### src/rtl/pc_gen_if.sv
// Fetch-PC bundle between redirect logic, pc_gen and the fetch port.
// slave is the pc_gen side; master is the driving side.
interface pc_gen_if #(
  parameter int XLEN = 32
);
  logic [2:0]      io_pc_sel;
  logic [XLEN-1:0] io_pc_br;
  logic [XLEN-1:0] io_pc_jmp;
  logic [XLEN-1:0] io_pc_jalr;
  logic [XLEN-1:0] io_pc_excp;
  logic            io_stall;
  logic            io_pc_ready;
  logic [XLEN-1:0] io_pc_out;
  logic            io_pc_valid;
  logic            io_pc_misalign;
  logic            io_pc_pending;

  modport slave (
    input  io_pc_sel, io_pc_br, io_pc_jmp,
    input  io_pc_jalr, io_pc_excp,
    input  io_stall, io_pc_ready,
    output io_pc_out, io_pc_valid,
    output io_pc_misalign, io_pc_pending
  );

  modport master (
    output io_pc_sel, io_pc_br, io_pc_jmp,
    output io_pc_jalr, io_pc_excp,
    output io_stall, io_pc_ready,
    input  io_pc_out, io_pc_valid,
    input  io_pc_misalign, io_pc_pending
  );
endinterface

### src/rtl/pc_gen.sv
// Registered fetch PC with stall-time redirect buffer,
// fetch handshake and redirect-target alignment check.
module pc_gen #(
  parameter int              XLEN         = 32,
  parameter logic [XLEN-1:0] RESET_VECTOR = 32'h0000_0200,
  parameter int              IALIGN       = 4
) (
  input  logic      clk,
  input  logic      reset,
  pc_gen_if.slave   bus
);
  localparam int LSB = $clog2(IALIGN);

  typedef enum logic [1:0] {
    BOOT,
    RUN,
    PEND
  } state_t;

  state_t          state_q, state_d;
  logic [XLEN-1:0] pc_q, pc_d;
  logic [XLEN-1:0] pend_q, pend_d;
  logic [XLEN-1:0] tgt;
  logic [XLEN-1:0] jalr_t;
  logic            is_redir;
  logic            is_excp;
  logic            mis;
  logic            ok_redir;
  logic            fire;

  assign jalr_t = {bus.io_pc_jalr[XLEN-1:1], 1'b0};

  // Decode the source select and pick the redirect target.
  always_comb begin
    tgt      = bus.io_pc_br;
    is_redir = 1'b0;
    is_excp  = 1'b0;
    unique case (bus.io_pc_sel)
      3'd1: begin
        tgt      = bus.io_pc_br;
        is_redir = 1'b1;
      end
      3'd2: begin
        tgt      = bus.io_pc_jmp;
        is_redir = 1'b1;
      end
      3'd3: begin
        tgt      = jalr_t;
        is_redir = 1'b1;
      end
      3'd4: is_excp = 1'b1;
      default: ;
    endcase
  end

  assign mis = is_redir && (state_q != BOOT)
            && (tgt[LSB-1:0] != '0);
  assign ok_redir = is_redir && !mis;
  assign fire = bus.io_pc_valid && bus.io_pc_ready;

  assign bus.io_pc_out      = pc_q;
  assign bus.io_pc_valid    = (state_q != BOOT);
  assign bus.io_pc_pending  = (state_q == PEND);
  assign bus.io_pc_misalign = mis;

  // Next PC, pending target and state.
  always_comb begin
    state_d = state_q;
    pc_d    = pc_q;
    pend_d  = pend_q;
    unique case (state_q)
      BOOT: state_d = RUN;
      RUN: begin
        if (is_excp) begin
          pc_d = bus.io_pc_excp;
        end else if (bus.io_stall) begin
          if (ok_redir) begin
            pend_d  = tgt;
            state_d = PEND;
          end
        end else if (ok_redir) begin
          pc_d = tgt;
        end else if (!is_redir && fire) begin
          pc_d = pc_q + XLEN'(IALIGN);
        end
      end
      PEND: begin
        if (is_excp) begin
          pc_d    = bus.io_pc_excp;
          pend_d  = '0;
          state_d = RUN;
        end else if (bus.io_stall) begin
          if (ok_redir) pend_d = tgt;
        end else begin
          pc_d    = ok_redir ? tgt : pend_q;
          pend_d  = '0;
          state_d = RUN;
        end
      end
      default: state_d = BOOT;
    endcase
  end

  // State, PC and pending registers.
  always_ff @(posedge clk or negedge reset) begin
    if (!reset) begin
      state_q <= BOOT;
      pc_q    <= RESET_VECTOR;
      pend_q  <= '0;
    end else begin
      state_q <= state_d;
      pc_q    <= pc_d;
      pend_q  <= pend_d;
    end
  end
endmodule

### src/flat_wrapper.sv
// flat-port wrapper written by rule: the top's interface ports become plain ports
module pc_gen_flat 
#(
  parameter int              XLEN         = 32,
  parameter logic [XLEN-1:0] RESET_VECTOR = 32'h0000_0200,
  parameter int              IALIGN       = 4
)
  (clk, reset, bus_io_pc_sel, bus_io_pc_br, bus_io_pc_jmp, bus_io_pc_jalr, bus_io_pc_excp, bus_io_stall, bus_io_pc_ready, bus_io_pc_out, bus_io_pc_valid, bus_io_pc_misalign, bus_io_pc_pending);
  pc_gen_if #(.XLEN(XLEN)) bus_i ();
  input  logic clk;
  input  logic reset;
  input wire logic [$bits(bus_i.io_pc_sel)-1:0] bus_io_pc_sel;
  input wire logic [$bits(bus_i.io_pc_br)-1:0] bus_io_pc_br;
  input wire logic [$bits(bus_i.io_pc_jmp)-1:0] bus_io_pc_jmp;
  input wire logic [$bits(bus_i.io_pc_jalr)-1:0] bus_io_pc_jalr;
  input wire logic [$bits(bus_i.io_pc_excp)-1:0] bus_io_pc_excp;
  input wire logic [$bits(bus_i.io_stall)-1:0] bus_io_stall;
  input wire logic [$bits(bus_i.io_pc_ready)-1:0] bus_io_pc_ready;
  output wire logic [$bits(bus_i.io_pc_out)-1:0] bus_io_pc_out;
  output wire logic [$bits(bus_i.io_pc_valid)-1:0] bus_io_pc_valid;
  output wire logic [$bits(bus_i.io_pc_misalign)-1:0] bus_io_pc_misalign;
  output wire logic [$bits(bus_i.io_pc_pending)-1:0] bus_io_pc_pending;
  assign bus_i.io_pc_sel = bus_io_pc_sel;
  assign bus_i.io_pc_br = bus_io_pc_br;
  assign bus_i.io_pc_jmp = bus_io_pc_jmp;
  assign bus_i.io_pc_jalr = bus_io_pc_jalr;
  assign bus_i.io_pc_excp = bus_io_pc_excp;
  assign bus_i.io_stall = bus_io_stall;
  assign bus_i.io_pc_ready = bus_io_pc_ready;
  assign bus_io_pc_out = bus_i.io_pc_out;
  assign bus_io_pc_valid = bus_i.io_pc_valid;
  assign bus_io_pc_misalign = bus_i.io_pc_misalign;
  assign bus_io_pc_pending = bus_i.io_pc_pending;
  pc_gen #(.XLEN(XLEN), .RESET_VECTOR(RESET_VECTOR), .IALIGN(IALIGN)) u_core (.clk(clk), .reset(reset), .bus(bus_i));
endmodule
### config.mk
export PLATFORM = asap7
export DESIGN_NAME = pc_gen_flat
export DESIGN_NICKNAME = d
export VERILOG_FILES = /design/src/rtl/pc_gen_if.sv /design/src/rtl/pc_gen.sv /design/src/flat_wrapper.sv
export SDC_FILE = /design/constraint.sdc
export NUM_CORES = 1
export LEC_CHECK = 0
export ABC_AREA = 1
export BUFFER_PORTS_ARGS = -buffer_cell BUFx4_ASAP7_75t_R
export CAP_MARGIN = 20
export CORE_UTILIZATION = 35
export CORNER = BC
export DETAILED_ROUTE_END_ITERATION = 12
export PLACE_DENSITY_LB_ADDON = 0.05
export SYNTH_ARGS = -nofsm -noshare
export SYNTH_HDL_FRONTEND = slang
export SYNTH_SLANG_ARGS = --single-unit
### constraint.sdc
# times in ps, capacitances in fF
create_clock -name clk -period 230 [get_ports clk]
set_clock_uncertainty 15 [all_clocks]
set_input_delay 46 -clock clk [delete_from_list [all_inputs] [get_ports clk]]
set_output_delay 46 -clock clk [all_outputs]
set_load 3 [all_outputs]
==> results.sh, run 1 <==
export IMPL_status="finished with violations"
export IMPL_violations="setup timing"
export IMPL_clk_path_buf_depth=2
export IMPL_dpl_cell_area_sq_um=127
export IMPL_overflow=0
export IMPL_num_vias=8328
export IMPL_ant_nets=0
export IMPL_htree_levels=3
export IMPL_synthArstFlopShare_pct=100
export IMPL_floorplan_initialDensity_pct=35.5
export IMPL_synth_fa_ha_area_share_pct=0
export IMPL_fin_ws_ps=-6.45
export IMPL_path_class="flip-flop to output port"
export IMPL_slew_headroom_pct=71.9
export IMPL_end_kind="output port"
export IMPL_hold_class="primary input to asynchronous set/reset pin"
export IMPL_crit_chain="AND2x2 > INVx2 > NAND2x2 > AOI21x1 > BUFx6f > BUFx6f"
export IMPL_area_growth_pct=38.9
export IMPL_grt_usage_pct=9.50
export IMPL_worstPathRequired_ps=169
export IMPL_rr_worst_depth=11
export IMPL_holdWs_ps=0.755
export IMPL_drc_errors=0
export IMPL_grt_pass1_wl_mm=4.14
export IMPL_cts_made_buffers=9
export IMPL_synth_ff_type="DFFASRHQNx1"
export IMPL_drive_above_1_share_pct=36.7
export IMPL_fin_setup_tns_ps=-27.0
export IMPL_gp_congestion=0.560
export IMPL_cp_startpoint="u_core.state_q[0]$_DFFE_PN0P_"
export IMPL_synth_area_sq_um=97.1
export IMPL_routed_wl_mm=2.72
export IMPL_first_global_vias=7664
export IMPL_worst_path_max_fanout=2
export IMPL_via_per_inst=6.62
export IMPL_synth_top_cells_by_count="INVx1 (110), OAI21x1 (108), NOR2x1 (102)"
export IMPL_maxSlewViolCount=0
export IMPL_die_x_microns=18.7
export IMPL_cap_violations=0
export IMPL_timing_final_crit_period_ps=236
export IMPL_tritoncts="done"
export IMPL_yosysSeqAreaShare_pct=25.8
export IMPL_start_kind="flip-flop"
export IMPL_ioPinCount=170
export IMPL_leakage_nw=77.2
export IMPL_yosysTopAreaCellShare_pct=25.8
export IMPL_die_area_sq_um=348
export IMPL_synth_comb_area_leader="compound AO/OA/AOI/OAI gates"
export IMPL_r2r_end="u_core.bus.io_pc_out[20]$_DFFE_PN0P_"
export IMPL_post_drt_wl_per_cell_microns=2.16
export IMPL_rsz0062_at_grt="yes"
export IMPL_syn_inst=790
export IMPL_fin_nets=1266
export IMPL_synth_simple_gate_area_share_pct=28.8
export IMPL_final_cell_area_sq_um=135
export IMPL_setup_viol=17
export IMPL_yosys_warnings=1
export IMPL_drtPass1Iterations=4
export IMPL_powerDensity_nw_per_um2=21700
export IMPL_fin_util_pct=49.4
export IMPL_fmax_mhz=4230
export IMPL_dp_hpwl_mm=2.20
export IMPL_synth_compound_area_share_pct=34.7
export IMPL_fp_row_count=61
export IMPL_slowest_delay_ps=47
export IMPL_yosysMostFrequentCell="INVx1"
export IMPL_finalHoldViolCount=0
export IMPL_cp_slowest_cell="DFFASRHQNx1"
export IMPL_yosysTopAreaCell="DFFASRHQNx1"
export IMPL_cp_arrival_ps=175
export IMPL_synth_xor_area_share_pct=0.991
export IMPL_yosysUniqueCellTypes=35
export IMPL_tightest_slew_ps=90.0
export IMPL_n_antenna_cell=0
export IMPL_clkLatencyLatePin_ps=49
export IMPL_syn_avg_cell_area_sq_um=0.123
export IMPL_synth_seq_cells=66
export IMPL_clkTransAtPathRegs_ps=19
export IMPL_reg2reg_setup_slack_ps=-4
export IMPL_peakVddDrop_mv=9.82
export IMPL_r2r_start="u_core.state_q[0]$_DFFE_PN0P_"
export IMPL_coreArea_sq_um=273
export IMPL_synth_area_leaders="DFFASRHQNx1 (26%), OAI21x1 (13%), NOR2x1 (9.2%), AOI21x1 (9.1%), NAND2x1 (6.2%)"
export IMPL_fp_dieH_microns=18.7
export IMPL_cts_root_buf="BUFx4"
export IMPL_grt_max_degree=33
export IMPL_io_buffers=168
export IMPL_fin_crit_sh_pct=103
export IMPL_cts_sinks=66
export IMPL_drt_iter0_drc=91
export IMPL_critPathMostFrequentCell="BUFx6f"
==> metrics by stage <==
| stage | power (mW) | worst slack [ps] | cells |
|---|---|---|---|
| 6_report | 2.93 | -6.45 | 1258 |
| 3_5_place_dp | 2.53 | -31.0 | 1201 |
| 4_1_cts | 2.89 | -9.49 | 1242 |
| 2_1_floorplan | 2.00 | -7.50 | 855 |
| 5_1_grt | 3.04 | -13.3 | 1258 |
| 3_3_place_gp | 2.52 | -28.7 | 1201 |
==> kinds of logic (layout without fill, tap and decap cells) <==
kind of cell | Yosys count | after routing
AOI/OAI and AO/OA | 274 | 274
xor gates and xnor gates | 6 | 6
buffers and inverters | 164 | 445
DFF | 66 | 66
other | 1 | 66
and+or+nand+nor | 279 | 279
==> cells in the final DEF (no fill, tap or decap), types with 2 or more instances in the layout <==
cell type and n:
OA21x2 2, INVx4 3, INVx5 2, BUFx3 85, AND3x1 14, OAI22x1 24, AND4x1 3, AND2x2 32
OAI21x1 108, NAND3x2 3, OR4x1 3, AOI22x1 14, INVx2 8, AOI211x1 4, BUFx2 20, NAND2x1 61
TIEHIx1 66, NAND3x1 28, AO221x1 2, AOI221x1 10, BUFx6f 40, NAND2x2 10, DFFASRHQNx1 66, AOI21x1 76
BUFx4 176, NOR2x2 15, NOR2x1 93, XOR2x2 5, AND2x4 6, INVx3 3, AO21x1 23, AO22x1 11
INVx1 104, OR2x2 2, NOR3x1 9
==> sequential cells by signal, summed over array words and instances (netlist names) <==
name / count
u_core.pend_q: 32
u_core.bus.io_pc_out: 32
u_core.state_q: 2
==> critical path: cells and delay by family (launching register included) <==
kind	cells	cell delay [ps]
flip-flops	1	47
buffers and inverters	3	36
AND/OR/NAND/NOR	2	28
AO/OA/AOI/OAI	1	14
==> report_power, final <==
group	switching [mW]	internal, mW
clock network	0.187	0.142
logic	0.955	0.849
registers	0.176	0.620
total	1.32	1.61
==> how the worst max path moves through the flow <==
stage	to
finish	bus_io_pc_misalign
global route	bus_io_pc_misalign
CTS	bus_io_pc_misalign
detailed placement	u_core.bus.io_pc_out[1]$_DFFE_PN0P_
global placement	u_core.bus.io_pc_out[10]$_DFFE_PN0P_
floorplan	u_core.pend_q[16]$_DFFE_PN0P_
==> metal layers <==
layer	global-route usage, %	up-vias	wire, microns
M2	25.5	4608	1260
M5	1.79	0	58
M6	0	0	0
M1	-	3238	-
M7	0	-	0
M4	3.25	70	255
M3	16.3	412	1140
==> final cells by class <==
type | instances | area [sq um]
Fill cell | 1607 | 138
Multi-Input combinational cell | 559 | 64.3
Timing Repair Buffer | 313 | 32.0
Sequential cell | 66 | 25.0
Inverter | 116 | 5.38
Tap cell | 122 | 3.56
Tie cell | 66 | 2.89
Clock buffer | 11 | 1.22
Clock inverter | 5 | 0.437
==> repair_timing <==
| action | in CTS | in global routing |
|---|---|---|
| endpoints found under the setup margin | 41 | 45 |
| setup buffers | 11 | 9 |
| hold endpoints to repair | 41 | 4 |
| pin swaps | 19 | 33 |
| cloned | 0 | 3 |
| gates resized for setup | 16 | 41 |
| hold buffers | 14 | 4 |
Note: power is estimated with default switching activity, not from simulation.
==> inputs of run 2 (changes only) <==
--- a/config.mk
+++ b/config.mk
@@ -9,3 +9,2 @@
 export BUFFER_PORTS_ARGS = -buffer_cell BUFx4_ASAP7_75t_R
-export CAP_MARGIN = 20
 export CORE_UTILIZATION = 35
--- a/constraint.sdc
+++ b/constraint.sdc
@@ -5,2 +5,2 @@
 set_output_delay 46 -clock clk [all_outputs]
-set_load 3 [all_outputs]
+set_load 1 [all_outputs]
==> results.sh, run 2 (synthesis results as in run 1) <==
export IMPL_fp_row_count=61
export IMPL_cts_root_buf="BUFx4"
export IMPL_use_m4_pct=3.84
export IMPL_drtPass1Iterations=4
export IMPL_routed_wl_mm=2.70
export IMPL_rsz0062_at_grt="yes"
export IMPL_globalRoutem2Util_pct=24.8
export IMPL_cp_arrival_ps=172
export IMPL_busiest_layer="M2"
export IMPL_die_area_sq_um=348
export IMPL_maxSlewViolCount=0
export IMPL_drt_iter0_drc=87
export IMPL_clkLatencyLatePin_ps=49
export IMPL_timing_final_crit_period_ps=233
export IMPL_clk_path_buf_depth=2
export IMPL_tightest_slew_ps=124
export IMPL_tritoncts="done"
export IMPL_floorplan_initialDensity_pct=35.5
export IMPL_start_kind="flip-flop"
export IMPL_path_class="flip-flop to output port"
export IMPL_fp_dieH_microns=18.7
export IMPL_ant_nets=0
export IMPL_end_kind="output port"
export IMPL_drive_above_1_share_pct=35.7
export IMPL_holdWs_ps=1.60
export IMPL_worst_path_max_fanout=2
export IMPL_post_drt_wl_per_cell_microns=2.16
export IMPL_num_vias=8161
export IMPL_grt_max_degree=48
export IMPL_hold_start="bus_io_pc_excp[13]"
export IMPL_cts_sinks=66
export IMPL_setup_viol=11
export IMPL_coreArea_sq_um=273
export IMPL_fmax_mhz=4290
export IMPL_htree_levels=3
export IMPL_grt_pass1_wl_mm=4.12
export IMPL_place_inst=1200
export IMPL_gp_congestion=0.562
export IMPL_slew_headroom_pct=61.3
export IMPL_fin_nets=1257
export IMPL_cap_violations=0
export IMPL_layout_commonest_cell="BUFx4"
export IMPL_instances_no_fill=1249
export IMPL_io_buffers=168
export IMPL_leakage_nw=75.7
export IMPL_fin_crit_sh_pct=101
export IMPL_status="finished with violations"
export IMPL_ioPinCount=170
export IMPL_n_antenna_cell=0
export IMPL_powerDensity_nw_per_um2=21100
export IMPL_grt_usage_pct=9.52
export IMPL_peakVddDrop_mv=8.94
export IMPL_violations="setup timing"
export IMPL_die_x_microns=18.7
export IMPL_hold_class="primary input to flip-flop"
export IMPL_cts_made_buffers=9
export IMPL_via_per_inst=6.53
export IMPL_worstPathRequired_ps=169
export IMPL_r2r_start="u_core.bus.io_pc_out[2]$_DFFE_PN0P_"
export IMPL_dp_hpwl_mm=2.19
export IMPL_finalHoldViolCount=0
export IMPL_cp_startpoint="u_core.state_q[1]$_DFFE_PN0P_"
export IMPL_clkTransAtPathRegs_ps=18
export IMPL_overflow=0
export IMPL_area_growth_pct=37.3
export IMPL_use_m3_pct=16.3
export IMPL_first_global_vias=7700
export IMPL_drc_errors=0
export IMPL_fin_ws_ps=-3.12
export IMPL_layout_common_cells="BUFx4 (175), OAI21x1 (108), INVx1 (106)"
[run 2: changes by cell type in the layout (fill, tap and decap cells not counted), sizes merged]
cell | before | now
BUF | 324 | 314
INV | 121 | 122
[run 2: layout make-up]
| type | instances | area, sq um |
|---|---|---|
| tap | 122 | 3.56 |
| tie | 66 | 2.89 |
| clock inverter | 6 | 0.510 |
| fill | 1544 | 140 |
| sequential | 66 | 25.0 |
| timing repair buffer | 304 | 30.9 |
| inverter | 116 | 5.35 |
| clock buffer | 10 | 0.991 |
| multi-input combinational | 559 | 64.1 |
[run 2: what timing repair did]
item	CTS	global route
endpoints found under the hold margin	20	1
setup buffers	8	7
gates cloned	0	2
hold buffers	15	1
setup endpoints to repair	10	46
pin swaps	7	36
resized for setup	8	30
[run 2: path summary, 6_finish.rpt]
kind,endpoint,slack (ps),depth (start not counted)
max,bus_io_pc_misalign,-3,6
min,u_core.bus.io_pc_out[13]$_DFFE_PN0P_,2,3
min reg2reg,u_core.pend_q[16]$_DFFE_PN0P_,23,1
max in group asynchronous,u_core.bus.io_pc_out[9]$_DFFE_PN1P_,132,2
max reg2reg,u_core.bus.io_pc_out[8]$_DFFE_PN0P_,-3,11
min in group asynchronous,u_core.bus.io_pc_out[1]$_DFFE_PN0P_,2,2
[run 2: critical path: stages (launching register included)]
cell and delay (ps):
DFFASRHQNx1 44, AND2x2 21, INVx2 8, NAND2x2 7
AOI21x1 15, BUFx6f 16, BUFx6f 11
[run 2: routing by layer]
metal	vias to the layer above	wire length (microns)	part of all wire, %
M1	3221	-	-
M2	4467	1210	45
M3	410	1150	43
M4	63	273	10
M5	0	63	2.3
M6	0	0	0
M7	-	0	0
[run 2: through the flow]
step           worst slack, ps  TNS (ps)  util (%)  instance area (sq um)  total power, mW
2_1_floorplan            -7.50      -301         -                    101             1.93
3_3_place_gp             -27.5     -1356      46.7                    127             2.45
3_5_place_dp             -28.9     -1426      46.7                    127             2.46
4_1_cts                  -4.05     -4.63      48.0                    131             2.77
5_1_grt                  -10.8      -183      48.8                    133             2.92
6_report                 -3.12     -15.2      48.8                    133             2.81
[run 2: power breakdown]
group,internal (mW),switching [mW],total (mW)
Clock,0.115,0.189,0.304
Sequential,0.620,0.176,0.796
Combinational,0.837,0.877,1.71
Total,1.57,1.24,2.81
==> inputs of run 3 (changes only) <==
- PLACE_DENSITY_LB_ADDON: 0.05 -> 0.3
- SKIP_LAST_GASP: unset -> 1
==> results.sh, run 3 (synthesis results as in run 1) <==
export IMPL_tritoncts="done"
export IMPL_tightest_slew_ps=103
export IMPL_rsz0062_at_grt="yes"
export IMPL_ant_nets=0
export IMPL_cts_root_buf="BUFx4"
export IMPL_routed_wl_mm=2.61
export IMPL_worstPathRequired_ps=248
export IMPL_r2r_end="u_core.bus.io_pc_out[8]$_DFFE_PN0P_"
export IMPL_crit_chain="AND2x2 > INVx2 > NAND2x2 > AOI21x1 > BUFx3 > OAI21x1 > NAND2x2 > BUFx6f > INVx8 > OAI21x1 > OAI21x1"
export IMPL_peakVddDrop_mv=8.48
export IMPL_layout_commonest_cell="BUFx4"
export IMPL_path_class="flip-flop to flip-flop"
export IMPL_setup_viol=4
export IMPL_fin_setup_tns_ps=-3.61
export IMPL_cp_arrival_ps=250
export IMPL_fin_util_pct=48.6
export IMPL_start_kind="flip-flop"
export IMPL_drtPass1Iterations=4
export IMPL_area_growth_pct=36.6
export IMPL_reg2reg_setup_slack_ps=-1
export IMPL_overflow=0
export IMPL_first_global_vias=7756
export IMPL_finalHoldViolCount=0
export IMPL_fmax_mhz=4320
export IMPL_layout_common_cells="BUFx4 (176), OAI21x1 (108), INVx1 (106)"
export IMPL_fin_crit_sh_pct=101
export IMPL_drive_above_1_share_pct=34.9
export IMPL_regArea_sq_um=25.0
export IMPL_fp_row_count=61
export IMPL_cap_violations=0
export IMPL_n_fill_cell=1468
export IMPL_post_drt_wl_per_cell_microns=2.10
export IMPL_cp_slowest_cell="DFFASRHQNx1"
export IMPL_critPathMostFrequentCell="OAI21x1"
export IMPL_slew_headroom_pct=67.7
export IMPL_rr_worst_depth=11
export IMPL_hold_start="bus_io_pc_excp[13]"
export IMPL_fp_dieH_microns=18.7
export IMPL_ioPinCount=170
export IMPL_holdWs_ps=1.60
export IMPL_cts_sinks=66
export IMPL_violations="setup timing"
export IMPL_clk_path_buf_depth=2
export IMPL_r2r_start="u_core.state_q[0]$_DFFE_PN0P_"
export IMPL_die_x_microns=18.7
export IMPL_fin_ws_ps=-1.48
export IMPL_drt_iter0_drc=118
export IMPL_crit_family="buffers and inverters"
export IMPL_grt_pass1_wl_mm=4.01
export IMPL_maxSlewViolCount=0
export IMPL_holdPathStages=3
export IMPL_slowest_delay_ps=43
export IMPL_status="finished with violations"
export IMPL_num_vias=8272
export IMPL_end_kind="flip-flop"
export IMPL_hold_class="primary input to flip-flop"
export IMPL_p_total_mw=2.81
export IMPL_floorplan_initialDensity_pct=35.5
export IMPL_clkTransAtPathRegs_ps=17
export IMPL_timing_final_crit_period_ps=231
export IMPL_fin_nets=1251
export IMPL_gp_congestion=0.571
export IMPL_die_area_sq_um=348
export IMPL_drc_errors=0
export IMPL_cp_num_buf_inv=4
export IMPL_min_to="u_core.bus.io_pc_out[13]$_DFFE_PN0P_"
export IMPL_coreArea_sq_um=273
export IMPL_multi_input_area_sq_um=63.6
export IMPL_dp_hpwl_mm=2.13
export IMPL_grt_usage_pct=9.10
export IMPL_worst_path_max_fanout=8
export IMPL_htree_levels=3
export IMPL_powerDensity_nw_per_um2=21200
export IMPL_leakage_nw=74.6
export IMPL_cts_made_buffers=9
export IMPL_clkLatencyLatePin_ps=49
export IMPL_io_buffers=168
export IMPL_grt_max_degree=45
export IMPL_via_per_inst=6.65
export IMPL_n_antenna_cell=0
## run 3: cell count changes in the layout (fill, tap and decap cells not counted), sizes merged
cell / delta
BUF: -4
INV: -2
## run 3: worst max-delay path by stage
| stage | endpoint | startpoint | slack (ps) | cells after the start |
|---|---|---|---|---|
| after floorplan | u_core.pend_q[16]$_DFFE_PN0P_ | u_core.state_q[0]$_DFFE_PN0P_ | -7 | 10 |
| after global placement | u_core.bus.io_pc_out[0]$_DFFE_PN0P_ | bus_io_pc_sel[2] | -27 | 11 |
| after detailed placement | u_core.bus.io_pc_out[0]$_DFFE_PN0P_ | bus_io_pc_sel[2] | -28 | 11 |
| after CTS | bus_io_pc_misalign | u_core.state_q[0]$_DFFE_PN0P_ | -4 | 6 |
| after global routing | u_core.bus.io_pc_out[8]$_DFFE_PN0P_ | u_core.state_q[0]$_DFFE_PN0P_ | -10 | 11 |
| final | u_core.bus.io_pc_out[8]$_DFFE_PN0P_ | u_core.state_q[0]$_DFFE_PN0P_ | -1 | 11 |
## run 3: cell type report
type	instances	area share [%]
multi-input combinational	559	47.9
sequential	66	18.9
tie	66	2.18
clock inverter	3	0.209
timing repair buffer	297	22.9
inverter	116	4.08
timing repair inverter	1	0.110
tap	122	2.68
clock buffer	13	1.03
## run 3: per-stage QoR
stage	setup slack [ps]	cell area [sq um]	std cells
floorplan	-7.50	101	855
global placement	-26.9	127	1198
detailed placement	-27.8	127	1198
CTS	-3.70	130	1226
global route	-10.4	133	1243
finish	-1.48	133	1243
## run 3: layer usage
layer	track usage [%]	wire length, microns	share of wire (%)
M7	0	0	0
M6	0	0	0
M2	22.6	1050	40
M4	2.80	268	10
M5	3.18	128	4.9
M3	16.3	1160	45
## run 3: report_power, final
group          leakage [nW]  total (mW)  internal [mW]  switching [mW]
Clock                  1.26       0.325          0.148           0.177
Sequential             7.52       0.795          0.621           0.174
Combinational          65.9        1.69          0.815           0.879
Total                  74.6        2.81           1.58            1.23
## run 3: tightest hold or removal path, cell delays in order
cell	delay [ps]
BUFx4	16
OAI21x1	9
OAI21x1	6
## run 3: timing repair
item | 4_1_cts | 5_1_grt
pin swaps | 3 | 17
gates resized for setup | 9 | 34
hold endpoints to repair | 19 | 7
endpoints found under the setup margin | 11 | 64
hold buffers | 4 | 7
gates cloned | 0 | 4
setup buffers | 8 | 7
